### src/rtl/matrix_pkg.sv
// Shared definitions for the LED matrix scan controller: pattern codes and selector width.
package matrix_pkg;

  localparam int unsigned PAT_W = 2;

  localparam logic [PAT_W-1:0] PAT_BLANK = 2'd0;
  localparam logic [PAT_W-1:0] PAT_BOX   = 2'd1;
  localparam logic [PAT_W-1:0] PAT_FULL  = 2'd2;
  localparam logic [PAT_W-1:0] PAT_CHECK = 2'd3;

  typedef enum logic {
    ST_IDLE = 1'b0,
    ST_SCAN = 1'b1
  } scan_state_e;

endpackage

### src/rtl/matrix_scan_ctrl_if.sv
// Control/display bundle between a matrix scan controller and its user.
interface matrix_scan_ctrl_if
  import matrix_pkg::*;
#(
  parameter int unsigned ROWS = 16,
  parameter int unsigned COLS = 16
);

  logic                      en;
  logic [PAT_W-1:0]          pat_sel;
  logic [$clog2(ROWS)-1:0]   row_bin;
  logic [ROWS-1:0]           row_sel;
  logic [COLS-1:0]           col;
  logic                      frame_tick;

  modport master (
    output en, pat_sel,
    input  row_bin, row_sel, col, frame_tick
  );

  modport slave (
    input  en, pat_sel,
    output row_bin, row_sel, col, frame_tick
  );

endinterface

### src/rtl/matrix_pattern_rom.sv
// Combinational pattern generator: (row, pattern) -> column bits, bit COLS-1 leftmost.
module matrix_pattern_rom
  import matrix_pkg::*;
#(
  parameter int unsigned ROWS = 16,
  parameter int unsigned COLS = 16
) (
  input  logic [$clog2(ROWS)-1:0] row,
  input  logic [PAT_W-1:0]        pat,
  output logic [COLS-1:0]         data_c
);

  int unsigned row_i;
  assign row_i = 32'(row);

  always_comb begin
    data_c = '0;
    case (pat)
      PAT_FULL: data_c = '1;
      PAT_BOX: begin
        for (int unsigned c = 0; c < COLS; c++) begin
          // top/bottom edges span cols 4..COLS-5, sides sit on cols 4 and COLS-5
          if ((row_i == 1 || row_i == ROWS - 3) && c >= 4 && c <= COLS - 5)
            data_c[c] = 1'b1;
          else if (row_i >= 2 && row_i <= ROWS - 4 && (c == 4 || c == COLS - 5))
            data_c[c] = 1'b1;
        end
      end
      PAT_CHECK: begin
        for (int unsigned c = 0; c < COLS; c++)
          data_c[c] = (((row_i + c) & 32'd1) == 32'd0);
      end
      default: data_c = '0;
    endcase
  end

endmodule

### src/rtl/matrix_scan_ctrl.sv
// Row-multiplexed LED matrix scanner with frame-synchronous pattern switching.
// Optional horizontal scroll compiled in with `define MATRIX_SCROLL_EN.
module matrix_scan_ctrl
  import matrix_pkg::*;
#(
  parameter int unsigned ROWS          = 16,
  parameter int unsigned COLS          = 16,
  parameter int unsigned SCAN_DIV      = 1000,
  parameter int unsigned SCROLL_FRAMES = 8
) (
  input  logic             clk,
  input  logic             rst_n,
  matrix_scan_ctrl_if.slave bus
);

  localparam int unsigned ROW_W = $clog2(ROWS);
  localparam int unsigned DIV_W = $clog2(SCAN_DIV);

  if (ROWS < 2 || COLS < 8 || SCAN_DIV < 2 || SCROLL_FRAMES < 1) begin : g_bad_param
    $error("matrix_scan_ctrl: illegal parameter value");
  end

  scan_state_e      state_q, state_nxt;
  logic [DIV_W-1:0] div_q, div_nxt;
  logic [ROW_W-1:0] row_q, row_nxt;
  logic [PAT_W-1:0] pat_q, pat_nxt;
  logic             active_c, wrap_c;
  logic [COLS-1:0]  rom_c, col_c;
  logic [ROWS-1:0]  row_sel_q;
  logic [COLS-1:0]  col_q;
  logic             tick_q;

  // Next-state: divider, row index and frame-synchronous pattern latch
  always_comb begin
    state_nxt = state_q;
    div_nxt   = div_q;
    row_nxt   = row_q;
    pat_nxt   = pat_q;
    active_c  = 1'b0;
    wrap_c    = 1'b0;
    case (state_q)
      ST_IDLE: begin
        if (bus.en) begin
          state_nxt = ST_SCAN;
          div_nxt   = '0;
          row_nxt   = '0;
          pat_nxt   = bus.pat_sel;
          active_c  = 1'b1;
        end
      end
      ST_SCAN: begin
        if (!bus.en) begin
          state_nxt = ST_IDLE;
          div_nxt   = '0;
          row_nxt   = '0;
        end else begin
          active_c = 1'b1;
          if (div_q == DIV_W'(SCAN_DIV - 1)) begin
            div_nxt = '0;
            if (row_q == ROW_W'(ROWS - 1)) begin
              row_nxt = '0;
              pat_nxt = bus.pat_sel;
              wrap_c  = 1'b1;
            end else begin
              row_nxt = row_q + ROW_W'(1);
            end
          end else begin
            div_nxt = div_q + DIV_W'(1);
          end
        end
      end
      default: state_nxt = ST_IDLE;
    endcase
  end

  // Pattern looked up for the row/pattern that will be shown next cycle
  matrix_pattern_rom #(
    .ROWS (ROWS),
    .COLS (COLS)
  ) u_rom (
    .row    (row_nxt),
    .pat    (pat_nxt),
    .data_c (rom_c)
  );

`ifdef MATRIX_SCROLL_EN
  localparam int unsigned OFF_W  = $clog2(COLS);
  localparam int unsigned FCNT_W = (SCROLL_FRAMES > 1) ? $clog2(SCROLL_FRAMES) : 1;

  logic [OFF_W-1:0]  off_q, off_nxt;
  logic [FCNT_W-1:0] fcnt_q, fcnt_nxt;
  logic [2*COLS-1:0] dbl_c;

  // Offset steps once per SCROLL_FRAMES wraps; rotation via doubled word
  always_comb begin
    off_nxt  = off_q;
    fcnt_nxt = fcnt_q;
    if (!active_c) begin
      off_nxt  = '0;
      fcnt_nxt = '0;
    end else if (wrap_c) begin
      if (fcnt_q == FCNT_W'(SCROLL_FRAMES - 1)) begin
        fcnt_nxt = '0;
        off_nxt  = (off_q == OFF_W'(COLS - 1)) ? '0 : off_q + OFF_W'(1);
      end else begin
        fcnt_nxt = fcnt_q + FCNT_W'(1);
      end
    end
    dbl_c = {rom_c, rom_c} << off_nxt;
    col_c = dbl_c[2*COLS-1 -: COLS];
  end

  always_ff @(posedge clk or negedge rst_n) begin
    if (!rst_n) begin
      off_q  <= '0;
      fcnt_q <= '0;
    end else begin
      off_q  <= off_nxt;
      fcnt_q <= fcnt_nxt;
    end
  end
`else
  assign col_c = rom_c;
`endif

  always_ff @(posedge clk or negedge rst_n) begin
    if (!rst_n) begin
      state_q   <= ST_IDLE;
      div_q     <= '0;
      row_q     <= '0;
      pat_q     <= PAT_BLANK;
      row_sel_q <= '0;
      col_q     <= '0;
      tick_q    <= 1'b0;
    end else begin
      state_q   <= state_nxt;
      div_q     <= div_nxt;
      row_q     <= row_nxt;
      pat_q     <= pat_nxt;
      row_sel_q <= active_c ? (ROWS'(1'b1) << row_nxt) : '0;
      col_q     <= active_c ? col_c : '0;
      tick_q    <= wrap_c;
    end
  end

  assign bus.row_bin    = row_q;
  assign bus.row_sel    = row_sel_q;
  assign bus.col        = col_q;
  assign bus.frame_tick = tick_q;

endmodule

### src/flat_wrapper.sv
// flat-port wrapper written by rule: the top's interface ports become plain ports
module matrix_scan_ctrl_flat import matrix_pkg::*;
#(
  parameter int unsigned ROWS          = 16,
  parameter int unsigned COLS          = 16,
  parameter int unsigned SCAN_DIV      = 1000,
  parameter int unsigned SCROLL_FRAMES = 8
)
  (clk, rst_n, bus_en, bus_pat_sel, bus_row_bin, bus_row_sel, bus_col, bus_frame_tick);
  matrix_scan_ctrl_if #(.ROWS(ROWS), .COLS(COLS)) bus_i ();
  input  logic clk;
  input  logic rst_n;
  input wire logic [$bits(bus_i.en)-1:0] bus_en;
  input wire logic [$bits(bus_i.pat_sel)-1:0] bus_pat_sel;
  output wire logic [$bits(bus_i.row_bin)-1:0] bus_row_bin;
  output wire logic [$bits(bus_i.row_sel)-1:0] bus_row_sel;
  output wire logic [$bits(bus_i.col)-1:0] bus_col;
  output wire logic [$bits(bus_i.frame_tick)-1:0] bus_frame_tick;
  assign bus_i.en = bus_en;
  assign bus_i.pat_sel = bus_pat_sel;
  assign bus_row_bin = bus_i.row_bin;
  assign bus_row_sel = bus_i.row_sel;
  assign bus_col = bus_i.col;
  assign bus_frame_tick = bus_i.frame_tick;
  matrix_scan_ctrl #(.ROWS(ROWS), .COLS(COLS), .SCAN_DIV(SCAN_DIV), .SCROLL_FRAMES(SCROLL_FRAMES)) u_core (.clk(clk), .rst_n(rst_n), .bus(bus_i));
endmodule
### config.mk
export PLATFORM = ihp-sg13g2
export DESIGN_NAME = matrix_scan_ctrl_flat
export DESIGN_NICKNAME = d
export VERILOG_FILES = /design/src/rtl/matrix_pkg.sv /design/src/rtl/matrix_scan_ctrl_if.sv /design/src/rtl/matrix_pattern_rom.sv /design/src/rtl/matrix_scan_ctrl.sv /design/src/flat_wrapper.sv
export SDC_FILE = /design/constraint.sdc
export NUM_CORES = 1
export LEC_CHECK = 0
export BUFFER_PORTS_ARGS = -buffer_cell sg13g2_buf_4
export CAP_MARGIN = 25
export CORE_MARGIN = 20
export CORE_UTILIZATION = 30
export DETAILED_ROUTE_END_ITERATION = 10
export SYNTH_ARGS = -nofsm -noshare
export SYNTH_HDL_FRONTEND = slang
export SYNTH_SLANG_ARGS = --single-unit
### constraint.sdc
create_clock -name clk -period 2.59 [get_ports clk]
set_input_delay 0.1295 -clock clk [delete_from_list [all_inputs] [get_ports clk]]
set_output_delay 0.1295 -clock clk [all_outputs]
set_load 0.01 [all_outputs]
==> flow_summary.yaml, run 1 <==
outcome:
  outcome: "completed"
grt:
  grt_use_total_pct: 4.21
  gr-total-overflow: 0
  metal2_usage_pct: 9.89
  metal4_usage_pct: 0
  first_global_vias: 1658
  antenna_found_initial: 0
  grt_pass1_wl_mm: 10.4
  metal3_usage_pct: 7.24
  grt_max_degree: 9
  busiest_layer: "Metal2"
yosys:
  yosysTopAreaCell: "dfrbpq_1"
  synth_compound_area_share_pct: 12.3
  yosysSeqAreaShare_pct: 55.2
  muxShareOfSynthArea_pct: 2.15
  synth_comb_area_leader: "simple AND/OR/NAND/NOR gates"
  synthesis.nets: 215
  synth.ff_latch_count: 40
  synth_cells: 210
  synth_area_sq_mm: 0.00355
  synth_warnings: 1
  netlist.area_leader.share_pct: 55.2
  synthTopCellsByCount: "dfrbpq_1, nand2_1, nor2_1, o21ai_1, buf_1"
  avgSynthCellArea_sq_um: 16.9
  ys_types: 31
  yosysMostFrequentCell: "dfrbpq_1"
  synth_xor_area_share_pct: 2.86
  synth_flop_cell: "dfrbpq_1"
  ys_top_cells_by_area: "dfrbpq_1, o21ai_1, nand2_1, nor2_1, buf_1"
  yosys.area_share.simple_pct: 22.1
worst_setup_path:
  r2r_setup_slack_ps: 1000
  regToRegEndpoint: "u_core.bus.col[4]"
  crit_start: "bus_en"
  reg2reg_from: "u_core.div_q[0]"
  worst_setup_path_start_kind: "input port"
  worstPathMaxFanout: 8
  crit_path_end_kind: "flip-flop"
  r2r_cells: 8
  required_ps: 2690
  crit_type: "input port to flip-flop"
  cp.arrival_ps: 1740
die:
  row_count: 28
  nWellTaps: 0
  coreArea_sq_mm: 0.0115
  dieArea_sq_mm: 0.0221
  ios: 42
  die_y_microns: 149
  initial_utilization_pct: 30.9
  die_w_microns: 149
clock_network:
  ctsHoldBuffers: 1
  cts.sinks: 40
  cts_tree: "done"
  ctsResizeCount: 0
  h-tree-depth: 3
  clk_latency_ps: 220
  root_buffer: "buf_4"
  clkTransAtPathRegs_ps: 40
  cts_made_buffers: 9
  post-cts-setup-buffer-count: 0
  clk_path_buf_depth: 2
pwr:
  p_comb_share_pct: 7.2
  power.density_mw_per_mm2: 284
  p_clk_share_pct: 21.2
  seqPwrFrac_pct: 71.6
  ir_drop_v: 0.00441
  finalPower_mw: 1.21
  p_int_mw: 1.02
  switching_share_pct: 15.2
  switchingPower_mw: 0.184
  p_leak_nw: 472
placed_design:
  globalplace.congestion: 0.482
  io_buffers: 41
  dpl_cell_area_sq_mm: 0.00411
  dp_hpwl_mm: 5.21
  dp.cells: 247
timing:
  rsz0062_at_grt: "no"
  finalCriticalPeriod_ps: 1640
  slew_viol_final: 0
  finalClockSkew_ps: 5.68
  setup_viol: 0
  fin_crit_sh_pct: 63.2
  hold_viol: 0
  fmax_mhz: 611
  drv_fanout: 0
  slew_headroom_pct: 87.1
  finalSetupTns_ps: 0
  worst_pin_slew_ps: 324
detailed_routing:
  dr_wl_metal4_microns: 111
  antenna_left: 0
  via_count: 1612
  firstDrtPassIters: 4
  wl_per_cell_microns: 26.0
  drt-total-wl_mm: 6.69
  wl_metal2_mm: 3.35
  viasPerCell: 6.27
  dr.first_iter.drc_count: 37
  wl_metal3_mm: 3.23
  drc: 0
final_layout:
  drive_gt1_share_pct: 22.2
  fillCellCount: 736
  antenna_cells: 0
  regArea_sq_mm: 0.00196
  final_core_util_pct: 37.1
  area.growth.synth_to_final_pct: 19.8
  design_area_sq_mm: 0.00426
  multiInputGateArea_sq_mm: 0.00140
  final_nets: 264
  finalNonFillerCells: 257
run:
  cap_violations: 0
worst_hold_path:
  min_path_type: "input port to async pin"
placed cells by master, fill, tap and decap left out, types with 2 or more instances in the layout:
cell type,count
buf_4,50
and4_1,3
dfrbpq_1,40
a21oi_1,9
and3_1,3
nand2b_1,2
nand3_1,10
mux2_1,2
nor2b_1,5
a22oi_1,2
a221oi_1,2
nand4_1,4
inv_1,10
o21ai_1,21
nand2_1,22
nand2_2,2
nor3_1,5
xnor2_1,5
buf_1,14
a21o_1,9
mux2_2,2
or3_1,2
nor2_1,21
xor2_1,2
and2_1,4
cell families (layout without fill, tap and decap cells):
logic type	count (synthesis)	count (layout)
AOI/OAI and AO/OA	43	43
xor gates and xnor gates	7	7
buffers and inverters	28	75
DFF	40	40
muxes	4	4
and+or+nand+nor	88	88
critical path, stage by stage:
cell,delay (ps)
dlygate4sd3_1,350
buf_4,100
buf_1,120
and2_1,160
buf_1,180
nand2_1,210
a21o_1,160
a221oi_1,210
nand2b_1,120
sequential cells by signal (all words and copies together) (netlist names):
signal                 cells
u_core.bus.row_sel        16
u_core.bus.row_bin         4
u_core.bus.col             6
u_core.pat_q               2
u_core.div_q              10
u_core.state_q             1
u_core.bus.frame_tick      1
worst max-delay path by stage:
stage | cells after the start | end | slack (ps)
after floorplan | 7 | u_core.bus.col[11] | 1280
final | 9 | u_core.bus.col[11] | 950
after detailed placement | 8 | u_core.bus.col[4] | 1030
after global routing | 8 | u_core.bus.col[10] | 870
after global placement | 8 | u_core.bus.col[10] | 1060
after CTS | 9 | u_core.bus.col[11] | 950
area by class of cell:
| type | instances | area share, % |
|---|---|---|
| flip-flops and latches | 40 | 46.0 |
| inverters | 10 | 1.28 |
| clock buffers | 9 | 3.07 |
| repair buffers | 56 | 16.8 |
| multi-input cells | 142 | 32.9 |
power groups by stage:
stage / combinational [mW] / sequential, mW / clock [mW]
2_1_floorplan: 0.0412 / 0.874 / 0
3_3_place_gp: 0.0861 / 0.874 / 0
3_5_place_dp: 0.0872 / 0.875 / 0
4_1_cts: 0.0886 / 0.865 / 0.264
5_1_grt: 0.0952 / 0.866 / 0.288
6_report: 0.0869 / 0.865 / 0.257
layer usage:
| layer | up-vias | part of all wire (%) |
|---|---|---|
| Metal1 | 830 | - |
| Metal2 | 755 | 50 |
| Metal3 | 27 | 48 |
| Metal4 | 0 | 1.7 |
| Metal5 | - | 0 |
per-stage QoR:
stage / hold slack, ps / setup WS, ps
4_1_cts: 100 / 954
3_5_place_dp: 240 / 1030
6_report: 102 / 953
5_1_grt: 86.4 / 867
2_1_floorplan: 162 / 1280
3_3_place_gp: 237 / 1060
No activity file was read; power rests on OpenSTA's default activity.
==> inputs of run 2 (changes only) <==
==> constraint.sdc (replaced) <==
create_clock -name clk -period 1.6 [get_ports clk]
set_input_delay 0.08 -clock clk [delete_from_list [all_inputs] [get_ports clk]]
set_output_delay 0.08 -clock clk [all_outputs]
set_load 0.01 [all_outputs]
==> flow_summary.yaml, run 2 (synthesized netlist as in run 1, its figures left out) <==
outcome:
  outcome: "completed"
final_layout:
  final_core_util_pct: 37.4
  final_nets: 269
  drive_gt1_share_pct: 22.9
  antenna_cells: 0
  final_cell_mix: "buf_4, dfrbpq_1, nor2_1, nand2_1, o21ai_1"
  design_area_sq_mm: 0.00429
  area.growth.synth_to_final_pct: 20.8
  finalNonFillerCells: 262
  largest_reg_flops: 16
  final_common_cell: "buf_4"
clock_network:
  cts_tree: "done"
  clkTransAtPathRegs_ps: 40
  ctsHoldBuffers: 0
  h-tree-depth: 3
  root_buffer: "buf_4"
  cts.sinks: 40
  clk_latency_ps: 230
  cts_made_buffers: 9
  clk_path_buf_depth: 2
worst_hold_path:
  hp-start: "bus_en"
  min_path_type: "input port to flip-flop"
worst_setup_path:
  crit_type: "flip-flop to flip-flop"
  worstPathMaxFanout: 6
  crit_path_end_kind: "flip-flop"
  crit_start: "u_core.div_q[0]"
  reg2reg_from: "u_core.div_q[0]"
  required_ps: 1710
  cp.arrival_ps: 1590
  worst_setup_path_start_kind: "flip-flop"
timing:
  hold_ws_ps: 58.8
  setup_viol: 0
  drv_fanout: 0
  worst_pin_slew_ps: 367
  finalClockSkew_ps: 6.00
  slew_headroom_pct: 85.4
  finalSetupTns_ps: 0
  hold_viol: 0
  fin_crit_sh_pct: 92.6
  rsz0062_at_grt: "no"
  fin_ws_ps: 118
  slew_viol_final: 0
  fmax_mhz: 675
  finalCriticalPeriod_ps: 1480
detailed_routing:
  drt-total-wl_mm: 6.72
  viasPerCell: 6.09
  wl_per_cell_microns: 25.6
  drc: 0
  firstDrtPassIters: 4
  dr.first_iter.drc_count: 42
  antenna_left: 0
  via_count: 1595
placed_design:
  globalplace.congestion: 0.483
  io_buffers: 41
  dpl_cell_area_sq_mm: 0.00415
  dp_worst_setup_slack_ps: 59.6
  dp.cells: 252
  dp_hpwl_mm: 5.35
grt:
  grt_max_degree: 9
  grt_use_total_pct: 4.20
  first_global_vias: 1612
  grt_pass1_wl_mm: 10.2
  antenna_found_initial: 0
  gr-total-overflow: 0
die:
  row_count: 28
  die_w_microns: 149
  coreArea_sq_mm: 0.0115
  initial_utilization_pct: 30.9
  nWellTaps: 0
  die_y_microns: 149
  ios: 42
  dieArea_sq_mm: 0.0221
run:
  cap_violations: 0
pwr:
  ir_drop_v: 0.00744
  p_leak_nw: 470
  finalPower_mw: 1.95
  power.density_mw_per_mm2: 456
-- run 2: cell type report --
class	instances	area, sq um
Clock buffer	9	131
Timing Repair Buffer	61	744
Sequential cell	40	1960
Fill cell	736	7190
Inverter	10	54.4
Multi-Input combinational cell	142	1400
-- run 2: worst paths after layout --
path	endpoint	slack, ps	cells after the start
worst min register to register	u_core.div_q[5]	320	2
max in group asynchronous	u_core.bus.row_sel[2]	1050	3
worst max register to register	u_core.bus.col[10]	120	9
worst max-delay path	u_core.bus.col[10]	120	9
min in group asynchronous	u_core.div_q[8]	210	2
worst min-delay path	u_core.bus.col[4]	60	3
-- run 2: repair_timing --
action                     CTS  global route
setup endpoints to repair    0             2
setup buffers                0             1
gates resized for setup      0             1
-- run 2: power breakdown --
part           internal [mW]  switching, mW
combinational         0.0700         0.0719
sequential              1.38         0.0164
clock                  0.206          0.207
-- run 2: worst max-delay path, cell delays in order (launching register included) --
cell      delay, ps
dfrbpq_1        240
and4_2          250
and2_1          150
nand2_2         120
nand2_2         100
a21o_1          140
inv_1            40
a221oi_1        150
buf_2           120
a21o_1           70
-- run 2: metal layers --
layer / up-vias / share of wire, % / wire length [microns] / global-route usage (%)
Metal5: - / 0 / 0 / 0
Metal4: 0 / 4.8 / 325 / 0.0849
Metal3: 49 / 47 / 3130 / 6.92
Metal2: 699 / 49 / 3260 / 10.2
Metal1: 847 / - / - / -
